File: config.mk
export PLATFORM = ihp-sg13g2
export DESIGN_NAME = datapath_core
export DESIGN_NICKNAME = d
export VERILOG_FILES = /design/src/rtl/datapath_core.sv
export SDC_FILE = /design/constraint.sdc
export NUM_CORES = 1
export LEC_CHECK = 0
export BUFFER_PORTS_ARGS = -buffer_cell sg13g2_buf_2
export CORE_ASPECT_RATIO = 1.4
export CORE_MARGIN = 22
export CORE_UTILIZATION = 52
export CTS_BUF_LIST = sg13g2_buf_2 sg13g2_buf_4 sg13g2_buf_8
export CTS_CLUSTER_SIZE = 8
export DETAILED_ROUTE_END_ITERATION = 10
export MAX_ROUTING_LAYER = Metal4
export PLACE_DENSITY_LB_ADDON = 0.25
export SLEW_MARGIN = 15
export SYNTH_ARGS = -nofsm -noshare
export SYNTH_HDL_FRONTEND = slang
export SYNTH_SLANG_ARGS = --single-unit
File: constraint.sdc
create_clock -name clk -period 1.4 [get_ports clk]
set_input_delay 0.35 -clock clk [delete_from_list [all_inputs] [get_ports clk]]
set_output_delay 0.35 -clock clk [all_outputs]
set_load 0.01 [all_outputs]
File: src/rtl/datapath_core.sv
// Register file, PC, MAR, SP and flags around one combinational bus; zero-latency register updates.
// Sticky bus_err / sp_wrap flags report illegal bus selects, bad register indices and stack wrap.
module datapath_core #(
  parameter int                    DATA_WIDTH   = 8,
  parameter int                    ADDR_WIDTH   = 16,
  parameter int                    NUM_REGS     = 4,
  parameter logic [ADDR_WIDTH-1:0] RESET_VECTOR = 16'hF000,
  parameter logic [DATA_WIDTH-1:0] SP_INIT      = 8'hFF,
  parameter logic [DATA_WIDTH-1:0] STACK_PAGE   = 8'h01
) (
  input  logic                  clk,
  input  logic                  reset,
  input  logic [2:0]            bus_src,
  input  logic [3:0]            src_idx,
  input  logic [3:0]            dst_idx,
  input  logic                  reg_we,
  input  logic [DATA_WIDTH-1:0] mem_data_in,
  input  logic [DATA_WIDTH-1:0] alu_result,
  input  logic                  alu_z,
  input  logic                  alu_c,
  input  logic                  alu_n,
  input  logic [1:0]            flag_mode,
  input  logic                  pc_inc,
  input  logic                  pc_load_lo,
  input  logic                  pc_load_hi,
  input  logic                  pc_load_vec,
  input  logic [2:0]            mar_src,
  input  logic                  sp_inc,
  input  logic                  sp_dec,
  input  logic                  err_clr,
  output logic [DATA_WIDTH-1:0] bus_out,
  output logic [DATA_WIDTH-1:0] reg0_out,
  output logic [ADDR_WIDTH-1:0] mem_address,
  output logic [ADDR_WIDTH-1:0] pc_out,
  output logic [DATA_WIDTH-1:0] sp_out,
  output logic [2:0]            flags_out,
  output logic                  bus_err,
  output logic                  sp_wrap
);

  if (ADDR_WIDTH != 2 * DATA_WIDTH) begin : g_bad_addr_width
    $error("datapath_core: ADDR_WIDTH must equal 2*DATA_WIDTH");
  end
  if (NUM_REGS < 2 || NUM_REGS > 16) begin : g_bad_num_regs
    $error("datapath_core: NUM_REGS must be in 2..16");
  end

  localparam logic [ADDR_WIDTH-1:0] PC_ONE = 1;
  localparam logic [DATA_WIDTH-1:0] SP_ONE = 1;

  logic [DATA_WIDTH-1:0] r_regs [NUM_REGS];
  logic [ADDR_WIDTH-1:0] r_pc;
  logic [ADDR_WIDTH-1:0] r_mar;
  logic [DATA_WIDTH-1:0] r_sp;
  logic [2:0]            r_flags;
  logic                  r_bus_err;
  logic                  r_sp_wrap;

  logic [DATA_WIDTH-1:0] w_bus;
  logic [DATA_WIDTH-1:0] w_reg_rd;
  logic                  w_src_ok;
  logic                  w_dst_ok;
  logic                  w_err_set;
  logic                  w_sp_up;
  logic                  w_sp_dn;
  logic                  w_wrap_set;

  assign w_src_ok = int'(src_idx) < NUM_REGS;
  assign w_dst_ok = int'(dst_idx) < NUM_REGS;

  always_comb begin
    w_reg_rd = '0;
    for (int i = 0; i < NUM_REGS; i++) begin
      if (src_idx == 4'(i)) w_reg_rd = r_regs[i];
    end
  end

  always_comb begin
    w_bus = '0;
    case (bus_src)
      3'd1:    w_bus = mem_data_in;
      3'd2:    w_bus = alu_result;
      3'd3:    w_bus = w_src_ok ? w_reg_rd : '0;
      3'd4:    w_bus = r_pc[DATA_WIDTH-1:0];
      3'd5:    w_bus = r_pc[ADDR_WIDTH-1:DATA_WIDTH];
      3'd6:    w_bus = r_sp;
      default: w_bus = '0;
    endcase
  end

  assign w_err_set  = (bus_src == 3'd7) || (bus_src == 3'd3 && !w_src_ok) || (reg_we && !w_dst_ok);
  // Simultaneous inc and dec cancel, so neither can flag a wrap.
  assign w_sp_up    = sp_inc && !sp_dec;
  assign w_sp_dn    = sp_dec && !sp_inc;
  assign w_wrap_set = (w_sp_dn && r_sp == '0) || (w_sp_up && r_sp == '1);

  always_ff @(posedge clk or negedge reset) begin
    if (!reset) begin
      for (int i = 0; i < NUM_REGS; i++) r_regs[i] <= '0;
    end else begin
      for (int i = 0; i < NUM_REGS; i++) begin
        if (reg_we && dst_idx == 4'(i)) r_regs[i] <= w_bus;
      end
    end
  end

  always_ff @(posedge clk or negedge reset) begin
    if (!reset) begin
      r_pc <= RESET_VECTOR;
    end else if (pc_load_vec) begin
      r_pc <= RESET_VECTOR;
    end else if (pc_load_lo || pc_load_hi) begin
      if (pc_load_lo) r_pc[DATA_WIDTH-1:0]          <= w_bus;
      if (pc_load_hi) r_pc[ADDR_WIDTH-1:DATA_WIDTH] <= w_bus;
    end else if (pc_inc) begin
      r_pc <= r_pc + PC_ONE;
    end
  end

  always_ff @(posedge clk or negedge reset) begin
    if (!reset) begin
      r_mar <= '0;
    end else begin
      case (mar_src)
        3'd1:    r_mar <= r_pc;
        3'd2:    r_mar[ADDR_WIDTH-1:DATA_WIDTH] <= w_bus;
        3'd3:    r_mar[DATA_WIDTH-1:0] <= w_bus;
        3'd4:    r_mar <= {STACK_PAGE, r_sp};
        default: r_mar <= r_mar;
      endcase
    end
  end

  always_ff @(posedge clk or negedge reset) begin
    if (!reset) begin
      r_sp      <= SP_INIT;
      r_sp_wrap <= 1'b0;
      r_bus_err <= 1'b0;
      r_flags   <= 3'b000;
    end else begin
      if (w_sp_up)      r_sp <= r_sp + SP_ONE;
      else if (w_sp_dn) r_sp <= r_sp - SP_ONE;
      r_sp_wrap <= w_wrap_set || (r_sp_wrap && !err_clr);
      r_bus_err <= w_err_set  || (r_bus_err && !err_clr);
      case (flag_mode)
        2'd1:    r_flags <= {alu_n, alu_c, alu_z};
        2'd2:    r_flags <= {w_bus[DATA_WIDTH-1], 1'b0, (w_bus == '0)};
        default: r_flags <= r_flags;
      endcase
    end
  end

  assign bus_out     = w_bus;
  assign reg0_out    = r_regs[0];
  assign mem_address = r_mar;
  assign pc_out      = r_pc;
  assign sp_out      = r_sp;
  assign flags_out   = r_flags;
  assign bus_err     = r_bus_err;
  assign sp_wrap     = r_sp_wrap;

endmodule

==> qor.txt, run 1 <==
STATUS
-----------------------------------------------------------------------------------
Status                                                                 complete, but fails checks
Failing checks                                                         fanout limit, setup timing

WORST SETUP PATH
-----------------------------------------------------------------------------------
Sum of buffers and inverters on the critical path                                 5
Required time of the worst setup path                                       1.05 ns
Critical path data arrival time                                             1.13 ns
Top Family by Delay on Critical Path                                   buffers and inverters
Number of stages on the worst setup path                                          9
Critical path, cell by cell                                            buf_16 -> buf_1 -> buf_8 -> mux2_1 -> nand2_1 -> nand3_1 -> nor2_2 -> inv_2 -> buf_2
Start-to-end type of the worst setup path                                    in2out
Largest stage delay on the critical path                                    0.16 ns
Worst Reg-to-Reg Cells                                                           11
Register-to-Register Setup Slack                                            0.02 ns
Slowest cell on the critical path                                            mux2_1
Critical Path Start Type                                                 input port
Type of element capturing the critical path                             output port
Crit-path max FO                                                                  6

POWER
-----------------------------------------------------------------------------------
Static power due to leakage                                               0.4137 µW
Power Total                                                                 6911 µW
Maximum ir drop on the vdd rail                                            15.88 mV
Areal power density over the cells                                     611.1 nW/µm²

FINISH
-----------------------------------------------------------------------------------
Diode insertion count for antenna repair                                          0
Area occupied by multi-input gates                                         4264 µm²
Share of cells above drive strength 1                                        25.22%
Area added between synthesis and finish                                      27.23%
Final nets                                                                      857
Number of fill cells in the layout                                              855
FF/Latch Area                                                              3779 µm²
Count of placed standard cells in the final layout, fillers left out            813

FLOORPLANNING
-----------------------------------------------------------------------------------
Core Area                                                                16,690 µm²
Number of core rows                                                              40
Top Ports                                                                       106
DIE WIDTH                                                                  154.5 µm
Vertical die dimension                                                     198.7 µm
Die footprint                                                            30,700 µm²
Effective utilization at floorplan                                           53.25%
Tap Cells                                                                         0

DETAILED ROUTING
-----------------------------------------------------------------------------------
Initial drt markers                                                             352
Final routed wire length divided by cell count                             29.39 µm
Vias after detailed routing                                                   5,261
Pre-antenna DRT Iters                                                             4
Residual antenna-violating net count after detailed routing                       0
Residual DRC count                                                                0
Vias per cell                                                                 6.471
Total detailed-routing wirelength                                          23.90 mm

STA
-----------------------------------------------------------------------------------
RSZ-0062 raised after global routing                                           true
Highest clock rate                                                        675.6 MHz
Number of hold violations in the final report                                     0
Worst hold slack after final layout                                       0.2852 ns
Period minus WS final                                                      1.480 ns
Worst max-slew margin expressed relative to the limit                        86.30%
Transition time at the pin with the least slew margin                     0.3435 ns
Max-fanout violation count                                                        1
Share of the clock period used by the worst path                             105.7%
Clock skew                                                              0.005883 ns
Final worst setup slack                                                 -0.08016 ns
Final total negative setup slack                                         -0.3676 ns
Setup violations, final                                                           9
Slew Limit Fails                                                                  0

CLOCK TREE
-----------------------------------------------------------------------------------
Count of clock tree sinks                                                        77
CTS clk-pin slew, worst paths                                               0.03 ns
Number of CTS-inserted buffers                                                   17
Clock latency reported for the late side of the worst-skew pair             0.23 ns
CTS HTree Levels                                                                  4
Number of buffers between clock root and the deepest sink                         2
Clock root buffer master                                                      buf_8
CTS tree                                                                      built
Hold buffer count at cts                                                          0

GLOBAL ROUTING
-----------------------------------------------------------------------------------
GRT Total Usage                                                              14.61%
Largest net degree at the start of global routing                                17
First-pass GRT wire length                                                 35.42 mm
Initial antenna violation count                                                   0
Grt total ovfl                                                                    0
Vias in the first global route                                                5,024

LOGIC SYNTHESIS
-----------------------------------------------------------------------------------
Cell area after technology mapping                                         8889 µm²
Syn Nets                                                                        639
Synth Flop Type                                                            dfrbpq_1
Synthesized instance count                                                      594
Library cells used by synthesis                                                  36
YS warnings                                                                       1
Share of the yosys chip area belonging to registers                          42.44%
Synthesis-stage register bit count                                               77
Post-Synthesis Mean Instance Area                                         14.96 µm²

PLACE
-----------------------------------------------------------------------------------
Final weighted congestion in routability-driven placement                    0.6845
Total instance count after detailed placement                                   763
Number of I/O port buffers                                                      105
Place WS                                                                 -0.1558 ns
Half-perimeter wire length of the detailed placement result                18.78 mm

MIN PATH
-----------------------------------------------------------------------------------
Hold Crit Class                                                             reg2reg
Hold path depth                                                                   2

RUN
-----------------------------------------------------------------------------------
Number of max-cap violations                                                      0

[worst register-to-register path: stages (launching register included)]
cell,delay (ns)
dfrbpq_1,0.21
nor2b_1,0.09
o21ai_1,0.12
nand4_1,0.17
buf_1,0.10
buf_1,0.06
buf_1,0.06
buf_1,0.06
buf_1,0.07
inv_2,0.05
nand4_1,0.12
o21ai_1,0.12
[path summary, 6_finish.rpt]
check	endpoint	start
max	bus_out[2]	bus_src[2]
max in group asynchronous	r_regs[14]	reset
min reg2reg	r_regs[10]	r_regs[10]
min	r_regs[10]	r_regs[10]
max reg2reg	flags_out[0]	pc_out[5]
min in group asynchronous	pc_out[8]	reset
[what timing repair did]
action	4_1_cts	5_1_grt
setup endpoints to repair	8	22
resized for setup	38	19
pin swaps	13	17
setup buffers	23	8
[power by group]
group	switching, µW	total [µW]	internal [µW]
Sequential	237	3810	3570
Clock	591	1480	888
Combinational	852	1630	773
[synthesized netlist by cell type, types with 4 or more instances]
cell type | n | area [µm²]
o21ai_1 | 85 | 771.1
nand4_1 | 5 | 54.43
nor3_1 | 6 | 54.43
nand2b_1 | 21 | 190.5
a221oi_1 | 7 | 101.6
buf_8 | 7 | 165.1
and4_1 | 4 | 58.06
xnor2_1 | 8 | 116.1
nor2b_1 | 28 | 254.0
buf_4 | 8 | 116.1
inv_1 | 35 | 190.5
mux2_1 | 16 | 290.3
and3_1 | 7 | 88.91
nor2_1 | 46 | 333.8
a21o_1 | 5 | 63.50
inv_2 | 4 | 29.03
buf_2 | 5 | 45.36
dfrbpq_1 | 77 | 3772
mux4_1 | 4 | 152.4
nand3b_1 | 10 | 127.0
nand3_1 | 15 | 136.1
a22oi_1 | 21 | 227.8
or2_1 | 9 | 81.65
nor4_1 | 4 | 43.55
a21oi_1 | 42 | 381.0
buf_1 | 37 | 268.5
nand2_1 | 56 | 406.4
and2_1 | 5 | 45.36
[layer usage]
layer	GRT usage, %	up-vias	wire length, µm
Metal4	1.110	0	1968
Metal1	-	2532	-
Metal3	14.68	272	9645
Metal5	-	-	0
Metal2	28.02	2457	12280
[cell type report]
| class | count | area share (%) |
|---|---|---|
| Multi-Input combinational cell | 419 | 37.70 |
| Clock buffer | 17 | 3.546 |
| Clock inverter | 3 | 0.1444 |
| Sequential cell | 77 | 33.42 |
| Timing Repair Buffer | 258 | 23.01 |
| Inverter | 39 | 2.182 |
[layout by cell type, fill, tap and decap left out, types with 16 or more instances in the layout]
cell type	n
mux2_1	16
nand2_1	54
buf_1	109
nor2_1	44
nand2b_1	20
buf_2	119
nor2b_1	28
dfrbpq_1	73
o21ai_1	85
inv_1	33
buf_8	36
a22oi_1	21
a21oi_1	38
[stage by stage]
step	instance area (µm²)	util [%]
after detailed placement	10250	61.40
after CTS	11180	67.00
after floorplan	8934	-
after global placement	10250	61.40
final	11310	67.75
after global routing	11310	67.75
[state kept, by name, indices dropped and copies added (netlist names)]
signal,cells
bus_err,1
flags_out,3
mem_address,16
pc_out,16
r_regs,24
reg0_out,8
sp_out,8
sp_wrap,1
[cell families after synthesis]
group / count (synthesis) / share of synthesized area, %
xor gates and xnor gates: 8 / 1.307
muxes: 20 / 4.981
buffers and inverters: 98 / 10.19
and+or+nand+nor: 229 / 23.37
AOI/OAI and AO/OA: 162 / 17.71
DFF: 77 / 42.44
Power figures use the tool's default switching activity.
==> run 2, diff against run 1 <==
--- a/config.mk
+++ b/config.mk
@@ -6,7 +6,7 @@
 export NUM_CORES = 1
 export LEC_CHECK = 0
 export BUFFER_PORTS_ARGS = -buffer_cell sg13g2_buf_2
-export CORE_ASPECT_RATIO = 1.4
+export CORE_ASPECT_RATIO = 0.7
 export CORE_MARGIN = 22
 export CORE_UTILIZATION = 52
 export CTS_BUF_LIST = sg13g2_buf_2 sg13g2_buf_4 sg13g2_buf_8
==> qor.txt, run 2 (synthesized netlist as in run 1, its figures left out) <==
MIN PATH
------------------------------------------------------------------------------
Hold Crit Class                                                        reg2reg   unchanged

WORST SETUP PATH
------------------------------------------------------------------------------
Top Family by Delay on Critical Path                              simple AND/OR/NAND/NOR gates   was buffers and inverters
Critical path, cell by cell                                       buf_16 -> buf_16 -> nand3b_1 -> a21o_1 -> nand3_1 -> nor2_2 -> inv_2 -> buf_8   was buf_16 -> buf_1 -> buf_8 -> mux2_1 -> nand2_1 -> nand3_1 -> nor2_2 -> inv_2 -> buf_2
Type of element capturing the critical path                        output port   unchanged
Critical path data arrival time                                        1.11 ns   was 1.13 ns
Largest stage delay on the critical path                               0.16 ns   about the same
CP most frequent cell                                                   buf_16
Crit-path max FO                                                             8   was 6
Critical Path Start Type                                            input port   unchanged
Slowest cell on the critical path                                      nand3_1   was mux2_1
Start-to-end type of the worst setup path                               in2out   unchanged
Sum of buffers and inverters on the critical path                            4   was 5
Required time of the worst setup path                                  1.05 ns   about the same

FLOORPLANNING
------------------------------------------------------------------------------
Top Ports                                                                  106   unchanged
Number of core rows                                                         28   was 40
Core Area                                                           16,510 µm²   was 16,690 µm²
Tap Cells                                                                    0   unchanged
DIE WIDTH                                                             200.3 µm   was 154.5 µm
Effective utilization at floorplan                                      53.84%   was 53.25%
Vertical die dimension                                                153.4 µm   was 198.7 µm
Die footprint                                                       30,720 µm²   was 30,700 µm²

CLOCK TREE
------------------------------------------------------------------------------
Clock root buffer master                                                 buf_8   unchanged
Number of CTS-inserted buffers                                              17   unchanged
CTS clk-pin slew, worst paths                                          0.03 ns   about the same
CTS HTree Levels                                                             4   unchanged
CTS tree                                                                 built   unchanged
Clock latency reported for the late side of the worst-skew pair        0.23 ns   about the same
Number of buffers between clock root and the deepest sink                    2   unchanged
Hold buffer count at cts                                                     0   unchanged
Count of clock tree sinks                                                   77   unchanged

DETAILED ROUTING
------------------------------------------------------------------------------
Final routed wire length divided by cell count                        30.71 µm   was 29.39 µm
Residual DRC count                                                           0   unchanged
Metal4 routed wirelength                                              1.308 mm   was 1.968 mm
Total detailed-routing wirelength                                     24.91 mm   was 23.90 mm
Residual antenna-violating net count after detailed routing                  0   unchanged
Top routing layer in use                                                Metal4   unchanged
Pre-antenna DRT Iters                                                        5   was 4
Wire length on Metal2                                                 10.75 mm   was 12.28 mm
Initial drt markers                                                        445   was 352
Vias after detailed routing                                              5,195   was 5,261
Metal3 wire length                                                    12.85 mm   was 9.645 mm
Vias per cell                                                            6.406   was 6.471

PLACE
------------------------------------------------------------------------------
Final weighted congestion in routability-driven placement               0.6980   was 0.6845
Half-perimeter wire length of the detailed placement result           19.22 mm   was 18.78 mm
Number of I/O port buffers                                                 105   unchanged
Place WS                                                            -0.1766 ns   was -0.1558 ns

STA
------------------------------------------------------------------------------
Highest clock rate                                                   684.8 MHz   was 675.6 MHz
Worst max-slew margin expressed relative to the limit                   84.37%   was 86.30%
Final worst setup slack                                            -0.06024 ns   was -0.08016 ns
Clock skew                                                         0.004579 ns   was 0.005883 ns
Transition time at the pin with the least slew margin                0.3920 ns   was 0.3435 ns
Max-fanout violation count                                                   1   unchanged
Period minus WS final                                                 1.460 ns   was 1.480 ns
RSZ-0062 raised after global routing                                      true   unchanged
Number of hold violations in the final report                                0   unchanged
Share of the clock period used by the worst path                        104.3%   was 105.7%
Slew Limit Fails                                                             0   unchanged
Setup violations, final                                                      6   was 9
Worst hold slack after final layout                                  0.2861 ns   was 0.2852 ns

FINISH
------------------------------------------------------------------------------
Top register by number of flip-flops                                    r_regs   unchanged
Leading cell type in the layout, fill and taps excluded                  buf_2   unchanged
Final nets                                                                 855   was 857
Share of cells above drive strength 1                                   25.89%   was 25.22%
Diode insertion count for antenna repair                                     0   unchanged
Leading cell types in the layout, fill and taps excluded          buf_2 (114), buf_1 (105), o21ai_1 (85), dfrbpq_1 (68), nand2_1 (55)   was buf_2 (119), buf_1 (109), o21ai_1 (85), dfrbpq_1 (73), nand2_1 (54)
Number of fill cells in the layout                                         789   was 855
Area added between synthesis and finish                                 29.05%   was 27.23%
Number of flip-flops under the largest register name                        24   unchanged

GLOBAL ROUTING
------------------------------------------------------------------------------
First-pass GRT wire length                                            36.56 mm   was 35.42 mm
Vias in the first global route                                           5,211   was 5,024
GRT Total Usage                                                         14.65%   was 14.61%
Grt total ovfl                                                               0   unchanged
Initial antenna violation count                                              0   unchanged
Largest net degree at the start of global routing                           17   unchanged

RUN
------------------------------------------------------------------------------
Number of max-cap violations                                                 0   unchanged

POWER
------------------------------------------------------------------------------
Maximum ir drop on the vdd rail                                       8.198 mV   was 15.88 mV
Power Total                                                            6996 µW   was 6911 µW
Areal power density over the cells                                609.9 nW/µm²   was 611.1 nW/µm²
Static power due to leakage                                          0.4053 µW   was 0.4137 µW

STATUS
------------------------------------------------------------------------------
Status                                                            complete, but fails checks   unchanged
Failing checks                                                    fanout limit, setup timing   unchanged

run 2: final timing paths:
path,slack [ns],startpoint,cells past startpoint,to
max,-0.06,bus_src[2],8,bus_out[4]
min,0.29,r_regs[1],2,r_regs[1]
max reg2reg,0.03,pc_out[4],9,flags_out[0]
min reg2reg,0.29,r_regs[1],2,r_regs[1]
max in group asynchronous,0.62,reset,3,sp_out[1]
min in group asynchronous,0.39,reset,1,reg0_out[1]
run 2: layout make-up:
type                       count  area [µm²]  share of cell area, %
clock inverter                 3       16.33                 0.1424
multi-input combinational    419        4255                  37.09
timing repair buffer         256        2771                  24.15
clock buffer                  17       401.0                  3.496
sequential                    77        3788                  33.03
inverter                      39       239.5                  2.088
run 2: where the power goes:
part / internal, µW / switching [µW] / total [µW]
logic: 783 / 875 / 1660
clock network: 889 / 608 / 1500
registers: 3570 / 266 / 3840
run 2: repair_timing:
| item | CTS | global route |
|---|---|---|
| pin swaps | 13 | 20 |
| cloned | 0 | 0 |
| setup buffers | 13 | 16 |
| endpoints found under the setup margin | 8 | 13 |
| resized for setup | 39 | 30 |
run 2: tightest hold or removal path: stages (launching register included):
cell      delay [ns]
dfrbpq_1        0.18
nand2_1         0.04
o21ai_1         0.04
run 2: per-stage QoR:
| step | utilization [%] | area [µm²] | TNS [ns] | cells |
|---|---|---|---|---|
| 2_1_floorplan | - | 8934 | 0 | 594 |
| 3_3_place_gp | 62.46 | 10310 | -2.281 | 765 |
| 3_5_place_dp | 62.46 | 10310 | -3.568 | 765 |
| 4_1_cts | 67.43 | 11130 | -0.03277 | 798 |
| 5_1_grt | 69.47 | 11470 | -0.4564 | 811 |
| 6_report | 69.47 | 11470 | -0.2051 | 811 |
run 2: metal layers:
layer	track usage (%)	vias up
Metal5	-	-
Metal1	-	2523
Metal3	19.84	250
Metal4	0.2744	0
Metal2	22.43	2422
